<file path="config.mk">
export PLATFORM = ihp-sg13g2
export DESIGN_NAME = ula_serial_flat
export DESIGN_NICKNAME = d
export VERILOG_FILES = /design/src/rtl/ula_pkg.sv /design/src/rtl/ula_serial_if.sv /design/src/rtl/ula_bit_cell.sv /design/src/rtl/ula_serial.sv /design/src/flat_wrapper.sv
export SDC_FILE = /design/constraint.sdc
export NUM_CORES = 1
export LEC_CHECK = 0
export BUFFER_PORTS_ARGS = -buffer_cell sg13g2_buf_2
export CAP_MARGIN = 20
export CORE_ASPECT_RATIO = 0.8
export CORE_MARGIN = 20
export CORE_UTILIZATION = 45
export CTS_BUF_LIST = sg13g2_buf_4 sg13g2_buf_8
export DETAILED_ROUTE_END_ITERATION = 8
export PLACE_DENSITY = 0.78
export SYNTH_ARGS = -nofsm -noshare
export SYNTH_HDL_FRONTEND = slang
export SYNTH_SLANG_ARGS = --single-unit
</file>
<file path="constraint.sdc">
create_clock -name clk -period 1.53 [get_ports clk]
set_input_delay 0.2295 -clock clk [delete_from_list [all_inputs] [get_ports clk]]
set_output_delay 0.2295 -clock clk [all_outputs]
set_load 0.005 [all_outputs]
</file>
<file path="src/rtl/ula_pkg.sv">
// ============================================================================
// Module   : ula_pkg
// Purpose  : Shared state encoding, alu_ctl field layout and named control
//            codes for the bit-serial ALU wrapper.
// Revision : 1.0 - initial release
// ============================================================================
`default_nettype none

package ula_pkg;

    typedef enum logic [1:0] {
        ST_IDLE = 2'd0,
        ST_RUN  = 2'd1,
        ST_FIX  = 2'd2,
        ST_DONE = 2'd3
    } state_t;

    localparam int c_ctl_ainv  = 3;
    localparam int c_ctl_bneg  = 2;
    localparam int c_ctl_op_hi = 1;
    localparam int c_ctl_op_lo = 0;

    localparam logic [1:0] c_op_and = 2'b00;
    localparam logic [1:0] c_op_or  = 2'b01;
    localparam logic [1:0] c_op_add = 2'b10;
    localparam logic [1:0] c_op_slt = 2'b11;

    localparam logic [3:0] ULA_AND = 4'b0000;
    localparam logic [3:0] ULA_OR  = 4'b0001;
    localparam logic [3:0] ULA_ADD = 4'b0010;
    localparam logic [3:0] ULA_SUB = 4'b0110;
    localparam logic [3:0] ULA_SLT = 4'b0111;
    localparam logic [3:0] ULA_NOR = 4'b1100;

    function automatic logic [1:0] ctl_op(input logic [3:0] ctl);
        return ctl[c_ctl_op_hi:c_ctl_op_lo];
    endfunction

endpackage

`default_nettype wire

</file>
<file path="src/rtl/ula_serial_if.sv">
// ============================================================================
// Module   : ula_serial_if
// Purpose  : Request/response handshake bundle for the bit-serial ALU.
// Revision : 1.0 - initial release
// ============================================================================
`default_nettype none

interface ula_serial_if #(
    parameter int WIDTH = 32
) ();
    logic             in_valid;
    logic             in_ready;
    logic [3:0]       alu_ctl;
    logic [WIDTH-1:0] a;
    logic [WIDTH-1:0] b;
    logic             out_valid;
    logic             out_ready;
    logic [WIDTH-1:0] result;
    logic             zero;
    logic             overflow;
    logic             carry_out;

    modport master (
        output in_valid, alu_ctl, a, b, out_ready,
        input  in_ready, out_valid, result, zero, overflow, carry_out
    );

    modport slave (
        input  in_valid, alu_ctl, a, b, out_ready,
        output in_ready, out_valid, result, zero, overflow, carry_out
    );
endinterface

`default_nettype wire

</file>
<file path="src/rtl/ula_bit_cell.sv">
// ============================================================================
// Module   : ula_bit_cell
// Purpose  : Combinational 1-bit ALU slice (AND/OR/ADD/less select).
// Revision : 1.0 - initial release
// ============================================================================
`default_nettype none

module ula_bit_cell
    import ula_pkg::*;
(
    input  logic       ai,
    input  logic       bi,
    input  logic       cin,
    input  logic       less,
    input  logic [1:0] operation,
    input  logic       Ainvert,
    input  logic       Bnegate,
    output logic       res,
    output logic       cout,
    output logic       sum
);

    logic w_a;
    logic w_b;

    assign w_a  = ai ^ Ainvert;
    assign w_b  = bi ^ Bnegate;
    assign sum  = w_a ^ w_b ^ cin;
    assign cout = (w_a & w_b) | (w_a & cin) | (w_b & cin);

    always_comb begin
        res = 1'b0;
        case (operation)
            c_op_and: res = w_a & w_b;
            c_op_or:  res = w_a | w_b;
            c_op_add: res = sum;
            default:  res = less;
        endcase
    end

endmodule

`default_nettype wire

</file>
<file path="src/rtl/ula_serial.sv">
// ============================================================================
// Module   : ula_serial
// Purpose  : Bit-serial WIDTH-bit ALU, LSB first, one bit per clock.
//            Optional macro ULA_OP_COUNT_EN adds a 16-bit completed-op counter.
// Revision : 1.0 - initial release
// ============================================================================
`default_nettype none

module ula_serial
    import ula_pkg::*;
#(
    parameter int WIDTH = 32,
    parameter int CNTW  = 6
) (
    input  logic        clk,
    input  logic        rst_n,
    ula_serial_if.slave bus
`ifdef ULA_OP_COUNT_EN
    ,
    output logic [15:0] op_count
`endif
);

    localparam logic [CNTW-1:0] c_last_idx = CNTW'(WIDTH - 1);

    state_t           r_state;
    state_t           w_state_next;
    logic [WIDTH-1:0] r_a;
    logic [WIDTH-1:0] r_b;
    logic [3:0]       r_ctl;
    logic             r_carry;
    logic [CNTW-1:0]  r_idx;
    logic [WIDTH-1:0] r_res;
    logic             r_msb_sum;
    logic             r_ovf;
    logic             r_cout;
    logic [WIDTH-1:0] r_result;
    logic             r_zero;
    logic             r_overflow;
    logic             r_carry_out;
    logic             r_in_ready;
    logic             r_out_valid;
    logic             w_res;
    logic             w_cout;
    logic             w_sum;
    logic [WIDTH-1:0] w_fix_res;
    logic             w_last;

    // Operands shift right each RUN cycle so the cell always sees bit 0.
    ula_bit_cell u_cell (
        .ai        (r_a[0]),
        .bi        (r_b[0]),
        .cin       (r_carry),
        .less      (1'b0),
        .operation (ctl_op(r_ctl)),
        .Ainvert   (r_ctl[c_ctl_ainv]),
        .Bnegate   (r_ctl[c_ctl_bneg]),
        .res       (w_res),
        .cout      (w_cout),
        .sum       (w_sum)
    );

    assign w_last = (r_idx == c_last_idx);

    always_comb begin
        w_state_next = r_state;
        case (r_state)
            ST_IDLE: if (bus.in_valid) w_state_next = ST_RUN;
            ST_RUN:  if (w_last)       w_state_next = ST_FIX;
            ST_FIX:                    w_state_next = ST_DONE;
            ST_DONE: if (bus.out_ready) w_state_next = ST_IDLE;
            default:                   w_state_next = ST_IDLE;
        endcase
    end

    always_ff @(posedge clk or negedge rst_n) begin
        if (!rst_n) begin
            r_state     <= ST_IDLE;
            r_in_ready  <= 1'b1;
            r_out_valid <= 1'b0;
        end else begin
            r_state     <= w_state_next;
            r_in_ready  <= (w_state_next == ST_IDLE);
            r_out_valid <= (w_state_next == ST_DONE);
        end
    end

    // SLT: bit 0 was written as 0 during RUN; the sign of a-b, corrected
    // for overflow, is patched in here.
    always_comb begin
        w_fix_res = r_res;
        if (ctl_op(r_ctl) == c_op_slt) begin
            w_fix_res[0] = r_msb_sum ^ r_ovf;
        end
    end

    always_ff @(posedge clk or negedge rst_n) begin
        if (!rst_n) begin
            r_a         <= '0;
            r_b         <= '0;
            r_ctl       <= '0;
            r_carry     <= 1'b0;
            r_idx       <= '0;
            r_res       <= '0;
            r_msb_sum   <= 1'b0;
            r_ovf       <= 1'b0;
            r_cout      <= 1'b0;
            r_result    <= '0;
            r_zero      <= 1'b0;
            r_overflow  <= 1'b0;
            r_carry_out <= 1'b0;
        end else begin
            case (r_state)
                ST_IDLE: begin
                    if (bus.in_valid) begin
                        r_a     <= bus.a;
                        r_b     <= bus.b;
                        r_ctl   <= bus.alu_ctl;
                        r_carry <= bus.alu_ctl[c_ctl_bneg];
                        r_idx   <= '0;
                    end
                end
                ST_RUN: begin
                    r_a     <= r_a >> 1;
                    r_b     <= r_b >> 1;
                    r_res   <= {w_res, r_res[WIDTH-1:1]};
                    r_carry <= w_cout;
                    r_idx   <= r_idx + CNTW'(1);
                    if (w_last) begin
                        r_msb_sum <= w_sum;
                        r_ovf     <= r_carry ^ w_cout;
                        r_cout    <= w_cout;
                    end
                end
                ST_FIX: begin
                    r_result    <= w_fix_res;
                    r_zero      <= ~|w_fix_res;
                    r_overflow  <= (ctl_op(r_ctl) == c_op_add) & r_ovf;
                    r_carry_out <= (ctl_op(r_ctl) == c_op_add) & r_cout;
                end
                default: ;
            endcase
        end
    end

`ifdef ULA_OP_COUNT_EN
    logic [15:0] r_op_count;

    always_ff @(posedge clk or negedge rst_n) begin
        if (!rst_n) begin
            r_op_count <= '0;
        end else if (r_out_valid && bus.out_ready) begin
            r_op_count <= r_op_count + 16'd1;
        end
    end

    assign op_count = r_op_count;
`endif

    assign bus.in_ready  = r_in_ready;
    assign bus.out_valid = r_out_valid;
    assign bus.result    = r_result;
    assign bus.zero      = r_zero;
    assign bus.overflow  = r_overflow;
    assign bus.carry_out = r_carry_out;

endmodule

`default_nettype wire

</file>
<file path="src/flat_wrapper.sv">
// flat-port wrapper written by rule: the top's interface ports become plain ports
module ula_serial_flat import ula_pkg::*;
#(
    parameter int WIDTH = 32,
    parameter int CNTW  = 6
)
  (clk, rst_n, bus_in_valid, bus_alu_ctl, bus_a, bus_b, bus_out_ready, bus_in_ready, bus_out_valid, bus_result, bus_zero, bus_overflow, bus_carry_out);
  ula_serial_if #(.WIDTH(WIDTH)) bus_i ();
  input  logic clk;
  input  logic rst_n;
  input wire logic [$bits(bus_i.in_valid)-1:0] bus_in_valid;
  input wire logic [$bits(bus_i.alu_ctl)-1:0] bus_alu_ctl;
  input wire logic [$bits(bus_i.a)-1:0] bus_a;
  input wire logic [$bits(bus_i.b)-1:0] bus_b;
  input wire logic [$bits(bus_i.out_ready)-1:0] bus_out_ready;
  output wire logic [$bits(bus_i.in_ready)-1:0] bus_in_ready;
  output wire logic [$bits(bus_i.out_valid)-1:0] bus_out_valid;
  output wire logic [$bits(bus_i.result)-1:0] bus_result;
  output wire logic [$bits(bus_i.zero)-1:0] bus_zero;
  output wire logic [$bits(bus_i.overflow)-1:0] bus_overflow;
  output wire logic [$bits(bus_i.carry_out)-1:0] bus_carry_out;
  assign bus_i.in_valid = bus_in_valid;
  assign bus_i.alu_ctl = bus_alu_ctl;
  assign bus_i.a = bus_a;
  assign bus_i.b = bus_b;
  assign bus_i.out_ready = bus_out_ready;
  assign bus_in_ready = bus_i.in_ready;
  assign bus_out_valid = bus_i.out_valid;
  assign bus_result = bus_i.result;
  assign bus_zero = bus_i.zero;
  assign bus_overflow = bus_i.overflow;
  assign bus_carry_out = bus_i.carry_out;
  ula_serial #(.WIDTH(WIDTH), .CNTW(CNTW)) u_core (.clk(clk), .rst_n(rst_n), .bus(bus_i));
endmodule
</file>
<file path="ihp-sg13g2_excerpts/config.mk">
# From ihp-sg13g2/config.mk (excerpt)
# The design's config.mk overrides what is set with ?=.
export DONT_USE_CELLS += \
sg13g2_lgcp_1 \
sg13g2_sighold \
sg13g2_slgcp_1 \
sg13g2_dfrbp_2
export IO_PLACER_V ?= Metal2
export IO_PLACER_H ?= Metal3
export MIN_ROUTING_LAYER    ?= Metal2
export MAX_ROUTING_LAYER    ?= Metal5
</file>
<file path="ihp-sg13g2_excerpts/tech.lef">
# From ihp-sg13g2/lef/sg13g2_tech.lef (excerpt)
LAYER Metal2
  TYPE ROUTING ;
  DIRECTION VERTICAL ;
  PITCH 0.48 ;
  WIDTH 0.20 ;
END Metal2
LAYER Metal3
  TYPE ROUTING ;
  DIRECTION HORIZONTAL ;
  PITCH 0.42 ;
  WIDTH 0.20 ;
END Metal3
LAYER Metal4
  TYPE ROUTING ;
  DIRECTION VERTICAL ;
  PITCH 0.48 ;
  WIDTH 0.20 ;
END Metal4
LAYER Metal5
  TYPE ROUTING ;
  DIRECTION HORIZONTAL ;
  PITCH 0.42 ;
  WIDTH 0.20 ;
END Metal5
# From ihp-sg13g2/lef/sg13g2_stdcell.lef (excerpt)
SITE CoreSite
  CLASS CORE ;
  SIZE 0.48 BY 3.78 ;
END CoreSite
</file>
<file path="ihp-sg13g2_excerpts/setRC.tcl">
# From ihp-sg13g2/setRC.tcl (excerpt)
# Resistance in kohm and capacitance in pF, per um of wire. Final timing uses extracted values instead.
set_layer_rc -layer Metal2 -resistance 2.53519E-03 -capacitance 1.69121E-04
set_layer_rc -layer Metal3 -resistance 1.54329E-03 -capacitance 1.82832E-04
set_layer_rc -layer Metal4 -resistance 6.31424E-04 -capacitance 1.66454E-04
set_layer_rc -layer Metal5 -resistance 6.84051E-04 -capacitance 8.57431E-05
set_wire_rc -signal -resistance 2.07259E-03 -capacitance 1.73072E-04
set_wire_rc -clock -resistance 2.48603E-03 -capacitance 1.44812E-04
</file>
<file path="ihp-sg13g2_excerpts/cells.lib">
/* An excerpt, not the whole library; the values are those that the flow read. It holds, for a
   selection of cell families, the type with the most total area after synthesis of run 1. It also
   covers part of the worst setup path after layout of run 1. Some of that path's arcs have their
   delay table, with only the index points near the path's slews and loads. Where several tables fit
   an arc's edges, the slowest sets its delay; tables that set no delay on this path are left out.
   The other tables are samples, cut to their first index points. Everything else is left out. */
/* ihp-sg13g2/lib/sg13g2_stdcell_typ_1p20V_25C.lib */
library (sg13g2_stdcell_typ_1p20V_25C) {
  delay_model : table_lookup;
  capacitive_load_unit (1,pf);
  leakage_power_unit : "1pW";
  time_unit : "1ns";
  voltage_unit : "1V";
  nom_temperature : 25;
  nom_voltage : 1.2;
  operating_conditions (sg13g2_stdcell_typ_1p20V_25C) {
    process : 1;
    temperature : 25;
    voltage : 1.2;
  }
  lu_table_template (TIMING_DELAY_7x7ds1) {
    variable_1 : input_net_transition;
    variable_2 : total_output_net_capacitance;
  }
  power_lut_template (passive_POWER_7x1ds1) {
    variable_1 : input_transition_time;
  }
  cell (sg13g2_buf_1) {
    area : 7.2576;
    pin (X) {
      direction : "output";
      function : "A";
      timing () {
        related_pin : "A";
        timing_sense : positive_unate;
        timing_type : combinational;
        cell_rise (TIMING_DELAY_7x7ds1) {
          index_1 ("0.0966, 0.174");
          index_2 ("0.039, 0.0648");
          values ( \
            "0.192875, 0.26469", \
            "0.214343, 0.286279" \
          );
        }
      }
    }
    pin (A) {
      direction : "input";
      capacitance : 0.00226339;
    }
  }
  cell (sg13g2_buf_2) {
    area : 9.072;
    pin (X) {
      direction : "output";
      function : "A";
      timing () {
        related_pin : "A";
        timing_sense : positive_unate;
        timing_type : combinational;
        cell_rise (TIMING_DELAY_7x7ds1) {
          index_1 ("0.0966, 0.174");
          index_2 ("0.0468, 0.078");
          values ( \
            "0.164723, 0.20844", \
            "0.190429, 0.234213" \
          );
        }
      }
    }
    pin (A) {
      direction : "input";
      capacitance : 0.00261926;
    }
  }
  cell (sg13g2_buf_4) {
    area : 14.5152;
    cell_leakage_power : 337.354;
    pin (X) {
      direction : "output";
      function : "A";
    }
    pin (A) {
      direction : "input";
      capacitance : 0.00370215;
    }
  }
  cell (sg13g2_dfrbpq_1) {
    area : 48.9888;
    cell_leakage_power : 510.516;
    pin (Q) {
      direction : "output";
      function : "IQ";
      timing () {
        related_pin : "CLK";
        timing_sense : non_unate;
        timing_type : rising_edge;
        cell_rise (TIMING_DELAY_7x7ds1) {
          index_1 ("0.0186, 0.0966");
          index_2 ("0.001, 0.0234");
          values ( \
            "0.156312, 0.221556", \
            "0.193883, 0.259702" \
          );
        }
      }
    }
    pin (CLK) {
      direction : "input";
      capacitance : 0.00276968;
      internal_power () {
        rise_power (passive_POWER_7x1ds1) {
          index_1 ("0.0186, 0.0966, 0.174");
          values ( \
            "0.0110468, 0.0106605, 0.0106869" \
          );
        }
      }
    }
    pin (D) {
      direction : "input";
      capacitance : 0.00141962;
    }
    pin (RESET_B) {
      direction : "input";
      capacitance : 0.00508666;
    }
    ff (IQ,IQN) {
      clear : "RESET_B'";
      clocked_on : "CLK";
      next_state : "D";
    }
  }
  cell (sg13g2_mux2_1) {
    area : 18.144;
    cell_leakage_power : 246.339;
    pin (X) {
      direction : "output";
      function : "(!S*A0)+(S*A1)";
      timing () {
        related_pin : "A0";
        timing_sense : positive_unate;
        timing_type : combinational;
        cell_fall (TIMING_DELAY_7x7ds1) {
          index_1 ("0.0186, 0.0966");
          index_2 ("0.001, 0.0234, 0.039");
          values ( \
            "0.0971854, 0.171616, 0.209093", \
            "0.128783, 0.204304, 0.241968" \
          );
        }
      }
      timing () {
        related_pin : "S";
        timing_sense : negative_unate;
        timing_type : combinational;
        when : "(A0 * !A1)";
        cell_fall (TIMING_DELAY_7x7ds1) {
          index_1 ("0.174, 0.3294");
          index_2 ("0.001, 0.0234");
          values ( \
            "0.193266, 0.259153", \
            "0.223782, 0.289763" \
          );
        }
      }
    }
    pin (A0) {
      direction : "input";
      capacitance : 0.00278055;
    }
    pin (A1) {
      direction : "input";
      capacitance : 0.00288461;
    }
    pin (S) {
      direction : "input";
      capacitance : 0.00505031;
    }
  }
  cell (sg13g2_nand2b_1) {
    area : 9.072;
    pin (Y) {
      direction : "output";
      function : "!(!A_N*B)";
      timing () {
        related_pin : "A_N";
        timing_sense : positive_unate;
        timing_type : combinational;
        cell_rise (TIMING_DELAY_7x7ds1) {
          index_1 ("0.0186, 0.0966, 0.174");
          index_2 ("0.001, 0.0234, 0.039");
          values ( \
            "0.0520899, 0.117563, 0.161084", \
            "0.0854411, 0.151485, 0.195193", \
            "0.106475, 0.173123, 0.216762" \
          );
        }
      }
    }
    pin (A_N) {
      direction : "input";
      capacitance : 0.00224218;
    }
    pin (B) {
      direction : "input";
      capacitance : 0.00302537;
    }
  }
  cell (sg13g2_o21ai_1) {
    area : 9.072;
    cell_leakage_power : 126.64;
    pin (Y) {
      direction : "output";
      function : "!((A1+A2)*B1)";
    }
    pin (A1) {
      direction : "input";
      capacitance : 0.00337155;
    }
    pin (A2) {
      direction : "input";
      capacitance : 0.0033406;
    }
    pin (B1) {
      direction : "input";
      capacitance : 0.00320963;
    }
  }
}
</file>
* Cells and area after synthesis of run 1, for the excerpt's cell types *
cells by type
  cell type                      number  total area (µm²)
  dfrbpq_1                       149     7299.3
  mux2_1                         192     3483.6
  buf_4                          9       130.6
  buf_2                          13      117.9
  o21ai_1                        13      117.9
  nand2b_1                       3       27.2
  buf_1                          2       14.5
  types not in the excerpt (19)  76      760.0
  all cells                      457     11951.2

* Cell delays on the worst setup path of the routed design of run 1 *
With extracted wires. A load is pins plus wire; the timer also models wire resistance, so a delay can differ from the table's value at that load.

launch
  path kind = flip-flop to flip-flop
  clock arrival at the launching flip-flop = 0.2972 ns

arcs
  cell type  timing arc  transitions  input wire delay (ns)  input slew (ns)  load (pF)  cell delay (ns)  output arrival (ns)
  dfrbpq_1   CLK->Q      rise->rise   0.0000                 0.0245           0.0207     0.2165           0.5137
  nand2b_1   A_N->Y      rise->rise   0.0004                 0.0914           0.0325     0.1744           0.6884
  buf_2      A->X        rise->rise   0.0005                 0.1455           0.0554     0.1922           0.8810
  buf_1      A->X        rise->rise   0.0016                 0.1201           0.0502     0.2301           1.1127
  mux2_1     S->X        rise->fall   0.0009                 0.2089           0.0066     0.2167           1.3303
  mux2_1     A0->X       fall->fall   0.0001                 0.0442           0.0017     0.1099           1.4403

at the end point
  data arrival time = 1.4403 ns
  required time = 1.7075 ns
  slack = 0.2672 ns

==> metrics.txt, run 1 <==
status=finished, violations left; failing checks=fanout limit; PnR worst setup slack=0.267 ns; WP data required=1.71 ns; DRC errors left=0; Syn Inst Count=457; input/output buffers=108; post-CTS setup buffers=0; pre-CTS setup slack=0.235 ns; crit path DAT=1.44 ns; CP top delay family=buffers and inverters; Core Area=25400 sq um; Hold Vio Cnt, Final=0; nets=726; TAP cells=0; starting density of the core=47.0%; iteration count of the initial detailed-routing pass=4; TritonCTS Buffers=49; Worst-path clk slew=0.02 ns; critical path buffer and inverter count=2; vias in the first global route=4583; Area Growth Syn to Fin=20.3%; most common cell after layout, fill and taps aside=mux2_1; final period utilization=82.5%; vias per inst=6.09; Synth Net Count=529; Seq cells post-synth=149; Sink Count=149; syn avg cell area=26.2 sq um; Max stage delay on crit path=0.23 ns; Die H=186 microns; fmax=792 MHz; critical setup path kind=register to register; H-tree depth=5; Crit. End Element=register; DRT Wirelength=20600 microns; Rows=37; Clock Skew=0.00634 ns; fillers=1260; first-pass GRT wire length=31600 microns; Min-Delay Path Class=input pin to register; Die X=222 microns; maximum number of pins on one net before global-route repair=17; Final Max Tran Viols=0; initial antenna violation count=0; ordered list of cells on the worst path=nand2b_1, buf_2, buf_1, mux2_1, mux2_1; RSZ-0062 raised after global routing=no; post-synthesis sequential area ratio=61.1%; max-fanout violation count=1; die area=41300 sq um; io pins=109; synthesized area=12000 sq um; setup total negative slack=0 ns; measured slew at the worst slew-check pin=0.344 ns; startpoint type of the worst setup path=register; LEAKAGE=806 nW; min Tclk post-route=1.26 ns; total congestion overflow=0; Root Buffer=buf_8; CTS tree=done; cell area power density=1020 nW/um^2; library cells used by synthesis=26; r2r setup slk=0.27 ns; Hold Buf Count CTS=0; via count=4040; most used cell along the critical path=mux2_1; layout cell share with drive strength beyond 1=26.5%; most frequent cells in the layout=192 x mux2_1, 149 x dfrbpq_1, 119 x buf_2; headroom to the max-slew limit=86.3%; DP Wirelength=15800 microns; post-CTS resize count=0; Crit Path Max Fanout=8; worst-skew pair later-pin latency=0.30 ns; clock buffer depth=3; global-route usage over all layers=6.74%; max-cap viol count=0; RePlAce Congestion=0.540; Yosys warnings=1; # diodes=0; Max IR drop VDD=10.1 mV; post-DR wirelength/cell=31.1 microns; final setup violating endpoints=0; ANT nets after route=0; Max stage delay cell, worst path=buf_1; initial drt markers=162
==> cell families (layout without fill, tap and decap cells) <==
kind of cell,after synthesis,after routing,synth area share [%]
simple gates,42,42,3.25
flops,149,149,61.1
mux,192,192,29.1
buf+inv,37,243,2.95
xor+xnor,9,9,1.09
compound gates,28,28,2.49
==> metrics by stage <==
step,cells,power [mW],util (%),hold WS (ns),area [sq um]
after floorplan,457,10.4,-,0.270,12000
after global placement,603,11.0,51.7,0.280,13200
after detailed placement,603,11.2,51.7,0.289,13200
after CTS,663,14.8,56.5,0.0970,14400
after global routing,663,15.3,56.5,0.0986,14400
final,663,14.7,56.5,0.107,14400
==> sequential cells by signal, summed over array words and instances, names as in the netlist, 2 cells and up <==
signal             cells
u_core.bus.result     32
u_core.r_a            32
u_core.r_b            32
u_core.r_ctl           4
u_core.r_idx           6
u_core.r_res          32
u_core.r_state         2
==> worst register-to-register path: stages, from the launching register on <==
cell and delay (ns):
dfrbpq_1 0.22, nand2b_1 0.17, buf_2 0.19, buf_1 0.23, mux2_1 0.22, mux2_1 0.11
==> cell type report <==
type	count	area [sq um]	share of cell area, %
Clock buffer	49	1160	8.04
Clock inverter	11	59.9	0.417
Inverter	12	65.3	0.454
Multi-Input combinational cell	271	4300	29.9
Sequential cell	149	7300	50.8
Timing Repair Buffer	171	1500	10.4
==> synth_stat cells <==
cell | instances | area (sq um)
mux2_1 | 192 | 3480
dfrbpq_1 | 149 | 7300
buf_2 | 13 | 118
o21ai_1 | 13 | 118
inv_1 | 12 | 65.3
nand2_1 | 11 | 79.8
buf_4 | 9 | 131
nor4_1 | 9 | 98.0
a21o_1 | 6 | 76.2
a22oi_1 | 6 | 65.1
nor2_1 | 6 | 43.5
xor2_1 | 5 | 72.6
xnor2_1 | 4 | 58.1
nand2b_1 | 3 | 27.2
nand3_1 | 3 | 27.2
a221oi_1 | 2 | 29.0
buf_1 | 2 | 14.5
nand4_1 | 2 | 21.8
nor2b_1 | 2 | 18.1
nor3_1 | 2 | 18.1
a21oi_1 | 1 | 9.07
and4_2 | 1 | 16.3
buf_8 | 1 | 23.6
nand2_2 | 1 | 10.9
nor3_2 | 1 | 16.3
or2_2 | 1 | 10.9
==> worst paths after layout <==
check / endpoint / cells after the start / startpoint
worst max-delay path: u_core.r_a[17] / 5 / u_core.r_state[1]
worst min-delay path: u_core.r_ctl[1] / 3 / bus_alu_ctl[1]
worst max register to register: u_core.r_a[17] / 5 / u_core.r_state[1]
worst min register to register: u_core.bus.result[31] / 2 / u_core.bus.result[31]
max in group asynchronous: u_core.bus.result[12] / 3 / rst_n
min in group asynchronous: u_core.r_ctl[1] / 1 / rst_n
==> power breakdown <==
part           switching (mW)  total, mW  internal [mW]
Sequential              0.696       8.03           7.33
Clock                    1.20       3.56           2.36
Combinational            1.09       3.08           1.99
Total                    2.99       14.7           11.7
==> metal layers <==
metal,GRT usage (%),wire [microns]
Metal5,0,0
Metal3,11.3,9400
Metal4,0,181
Metal2,16.1,11100
Note: power is estimated with default switching activity, not from simulation.
==> run 2: changes to the inputs <==
--- a/config.mk
+++ b/config.mk
@@ -12,7 +12,7 @@
 export CORE_UTILIZATION = 45
 export CTS_BUF_LIST = sg13g2_buf_4 sg13g2_buf_8
 export DETAILED_ROUTE_END_ITERATION = 8
-export PLACE_DENSITY = 0.78
+export PLACE_DENSITY = 0.81
 export SYNTH_ARGS = -nofsm -noshare
 export SYNTH_HDL_FRONTEND = slang
 export SYNTH_SLANG_ARGS = --single-unit
==> constraint.sdc (replaced) <==
create_clock -name clk -period 1 [get_ports clk]
set_input_delay 0.15 -clock clk [delete_from_list [all_inputs] [get_ports clk]]
set_output_delay 0.15 -clock clk [all_outputs]
set_load 0.005 [all_outputs]
==> run 2 against run 1 <==
Effect of this change: the flow still finishes with violations (fanout limit); critical path depth stayed put; cell count is 4.5% higher; sequential power rose by 53%; power is 58% higher; combinational power up 77%; via count rose by 4.9%; clock power rose by 54%; largest cell class unchanged; largest power group unchanged.
==> metrics.txt, run 2 (synthesis results as in run 1) <==
status=finished, violations left; failing checks=fanout limit; RSZ-0062 raised after global routing=yes; vias in the first global route=4733; # diodes=0; sequential group share of total power=52.8%; startpoint type of the worst setup path=register; Max stage delay on crit path=0.21 ns; io pins=109; Core Area=25400 sq um; total congestion overflow=0; Area Growth Syn to Fin=25.6%; vias per inst=6.11; Rows=37; ANT nets after route=0; Net Sw Power=4.82 mW; cell area power density=1550 nW/um^2; CP startpoint=u_core.r_state[0]; wl on Metal2=11900 microns; most common cell after layout, fill and taps aside=mux2_1; Hold Vio Cnt, Final=0; initial drt markers=194; input/output buffers=108; Worst-path clk slew=0.03 ns; Net Sw Frac=20.8%; Worst Hold Margin=0.0377 ns; setup total negative slack=0 ns; Crit. End Element=register; Metal4 wire len=309 microns; nets=756; DRC errors left=0; initial antenna violation count=0; Power, Total=23.2 mW; post-DR wirelength/cell=31.6 microns; DP Wirelength=16500 microns; die area=41300 sq um; Metal3 WL=9700 microns; ordered list of cells on the worst path=buf_1, nor2b_1, buf_8, buf_4, mux2_1; fmax=1040 MHz; iteration count of the initial detailed-routing pass=4; Max IR drop VDD=24.9 mV; Sink Count=149; critical path buffer and inverter count=3; Internal=18.4 mW; max-cap viol count=0; RePlAce Congestion=0.553; via count=4236; CP top delay family=buffers and inverters; final period utilization=96.5%; H-tree depth=5; TritonCTS Buffers=49; Hold Buf Count CTS=0; LEAKAGE=781 nW; starting density of the core=47.0%; Min-Delay Path Class=input pin to register; DRT Wirelength=21900 microns; min Tclk post-route=0.965 ns; CTS tree=done; measured slew at the worst slew-check pin=0.225 ns; crit path DAT=1.14 ns; WP data required=1.18 ns; Die H=186 microns; critical setup path kind=register to register; max-fanout violation count=1; layout cell share with drive strength beyond 1=31.2%; hold path startpoint=bus_alu_ctl[1]; headroom to the max-slew limit=91.0%; most frequent cells in the layout=192 x mux2_1, 147 x dfrbpq_1, 128 x buf_2; first-pass GRT wire length=33600 microns; maximum number of pins on one net before global-route repair=17; Clock Skew=0.00597 ns; clock buffer depth=3; Die X=222 microns; R2R Path Start=u_core.r_state[0]; global-route usage over all layers=7.14%; Final Max Tran Viols=0; worst-skew pair later-pin latency=0.30 ns; Root Buffer=buf_8; clock network power share=23.7%; TAP cells=0; combinational share of power=23.5%; Crit Path Max Fanout=7; Max stage delay cell, worst path=dfrbpq_1; final setup violating endpoints=0
[run 2: cell count changes in the layout (fill, tap and decap cells not counted), moves of 2 or more]
cell and delta:
buf_1 -2, buf_2 +9, buf_4 +5, buf_8 +17, dfrbpq_1 -2, dfrbpq_2 +2, nand2b_1 -2, nand2b_2 +2
nor4_1 -3, nor4_2 +3
[run 2: worst reg2reg max path: cells and delay by family, from the launching register on]
kind,cells,stage delay (ns)
buffers and inverters,3,0.34
DFF,1,0.21
muxes,1,0.17
and+or+nand+nor,1,0.13
[run 2: power by group through the flow]
stage               clock, mW  combinational, mW  sequential (mW)
detailed placement          0               5.32             12.3
floorplan                   0               3.95             11.9
global route             5.85               5.86             12.5
CTS                      5.56               5.36             12.3
global placement            0               5.08             12.2
finish                   5.49               5.45             12.3
[run 2: worst paths after layout]
check | cells past startpoint | slack (ns) | to
max | 5 | 0.03 | u_core.r_res[24]
min | 3 | 0.04 | u_core.r_ctl[1]
max reg2reg | 5 | 0.03 | u_core.r_res[24]
min reg2reg | 2 | 0.29 | u_core.bus.result[31]
max in group asynchronous | 3 | 0.41 | u_core.r_res[3]
min in group asynchronous | 2 | 0.25 | u_core.r_b[31]
[run 2: metal layers]
layer	part of all wire, %	global-route usage, %	vias up
Metal5	0	0	-
Metal2	54	18.0	1949
Metal4	1.4	0	0
Metal1	-	-	2238
Metal3	44	11.3	49
[run 2: repair_timing]
item,4_1_cts,5_1_grt
setup buffers,1,6
endpoints found under the setup margin,13,66
gates resized for setup,3,14
cloned,0,0
pin swaps,2,6
[run 2: final cells by class]
type / count / area (sq um)
fillers: 1229 / 10400
repair buffers: 201 / 2080
clock inverters: 11 / 59.9
inverters: 12 / 65.3
flip-flops and latches: 149 / 7300
clock buffers: 49 / 1160
multi-input cells: 271 / 4350
[run 2: metrics by stage]
stage / utilization (%) / setup slack (ns) / cells / instance area [sq um]
floorplan: - / 0.0784 / 457 / 12000
global placement: 53.7 / -0.00156 / 626 / 13700
detailed placement: 53.7 / -0.0533 / 626 / 13700
CTS: 58.5 / -0.00708 / 687 / 14900
global route: 59.0 / -0.0101 / 693 / 15000
finish: 59.0 / 0.0347 / 693 / 15000
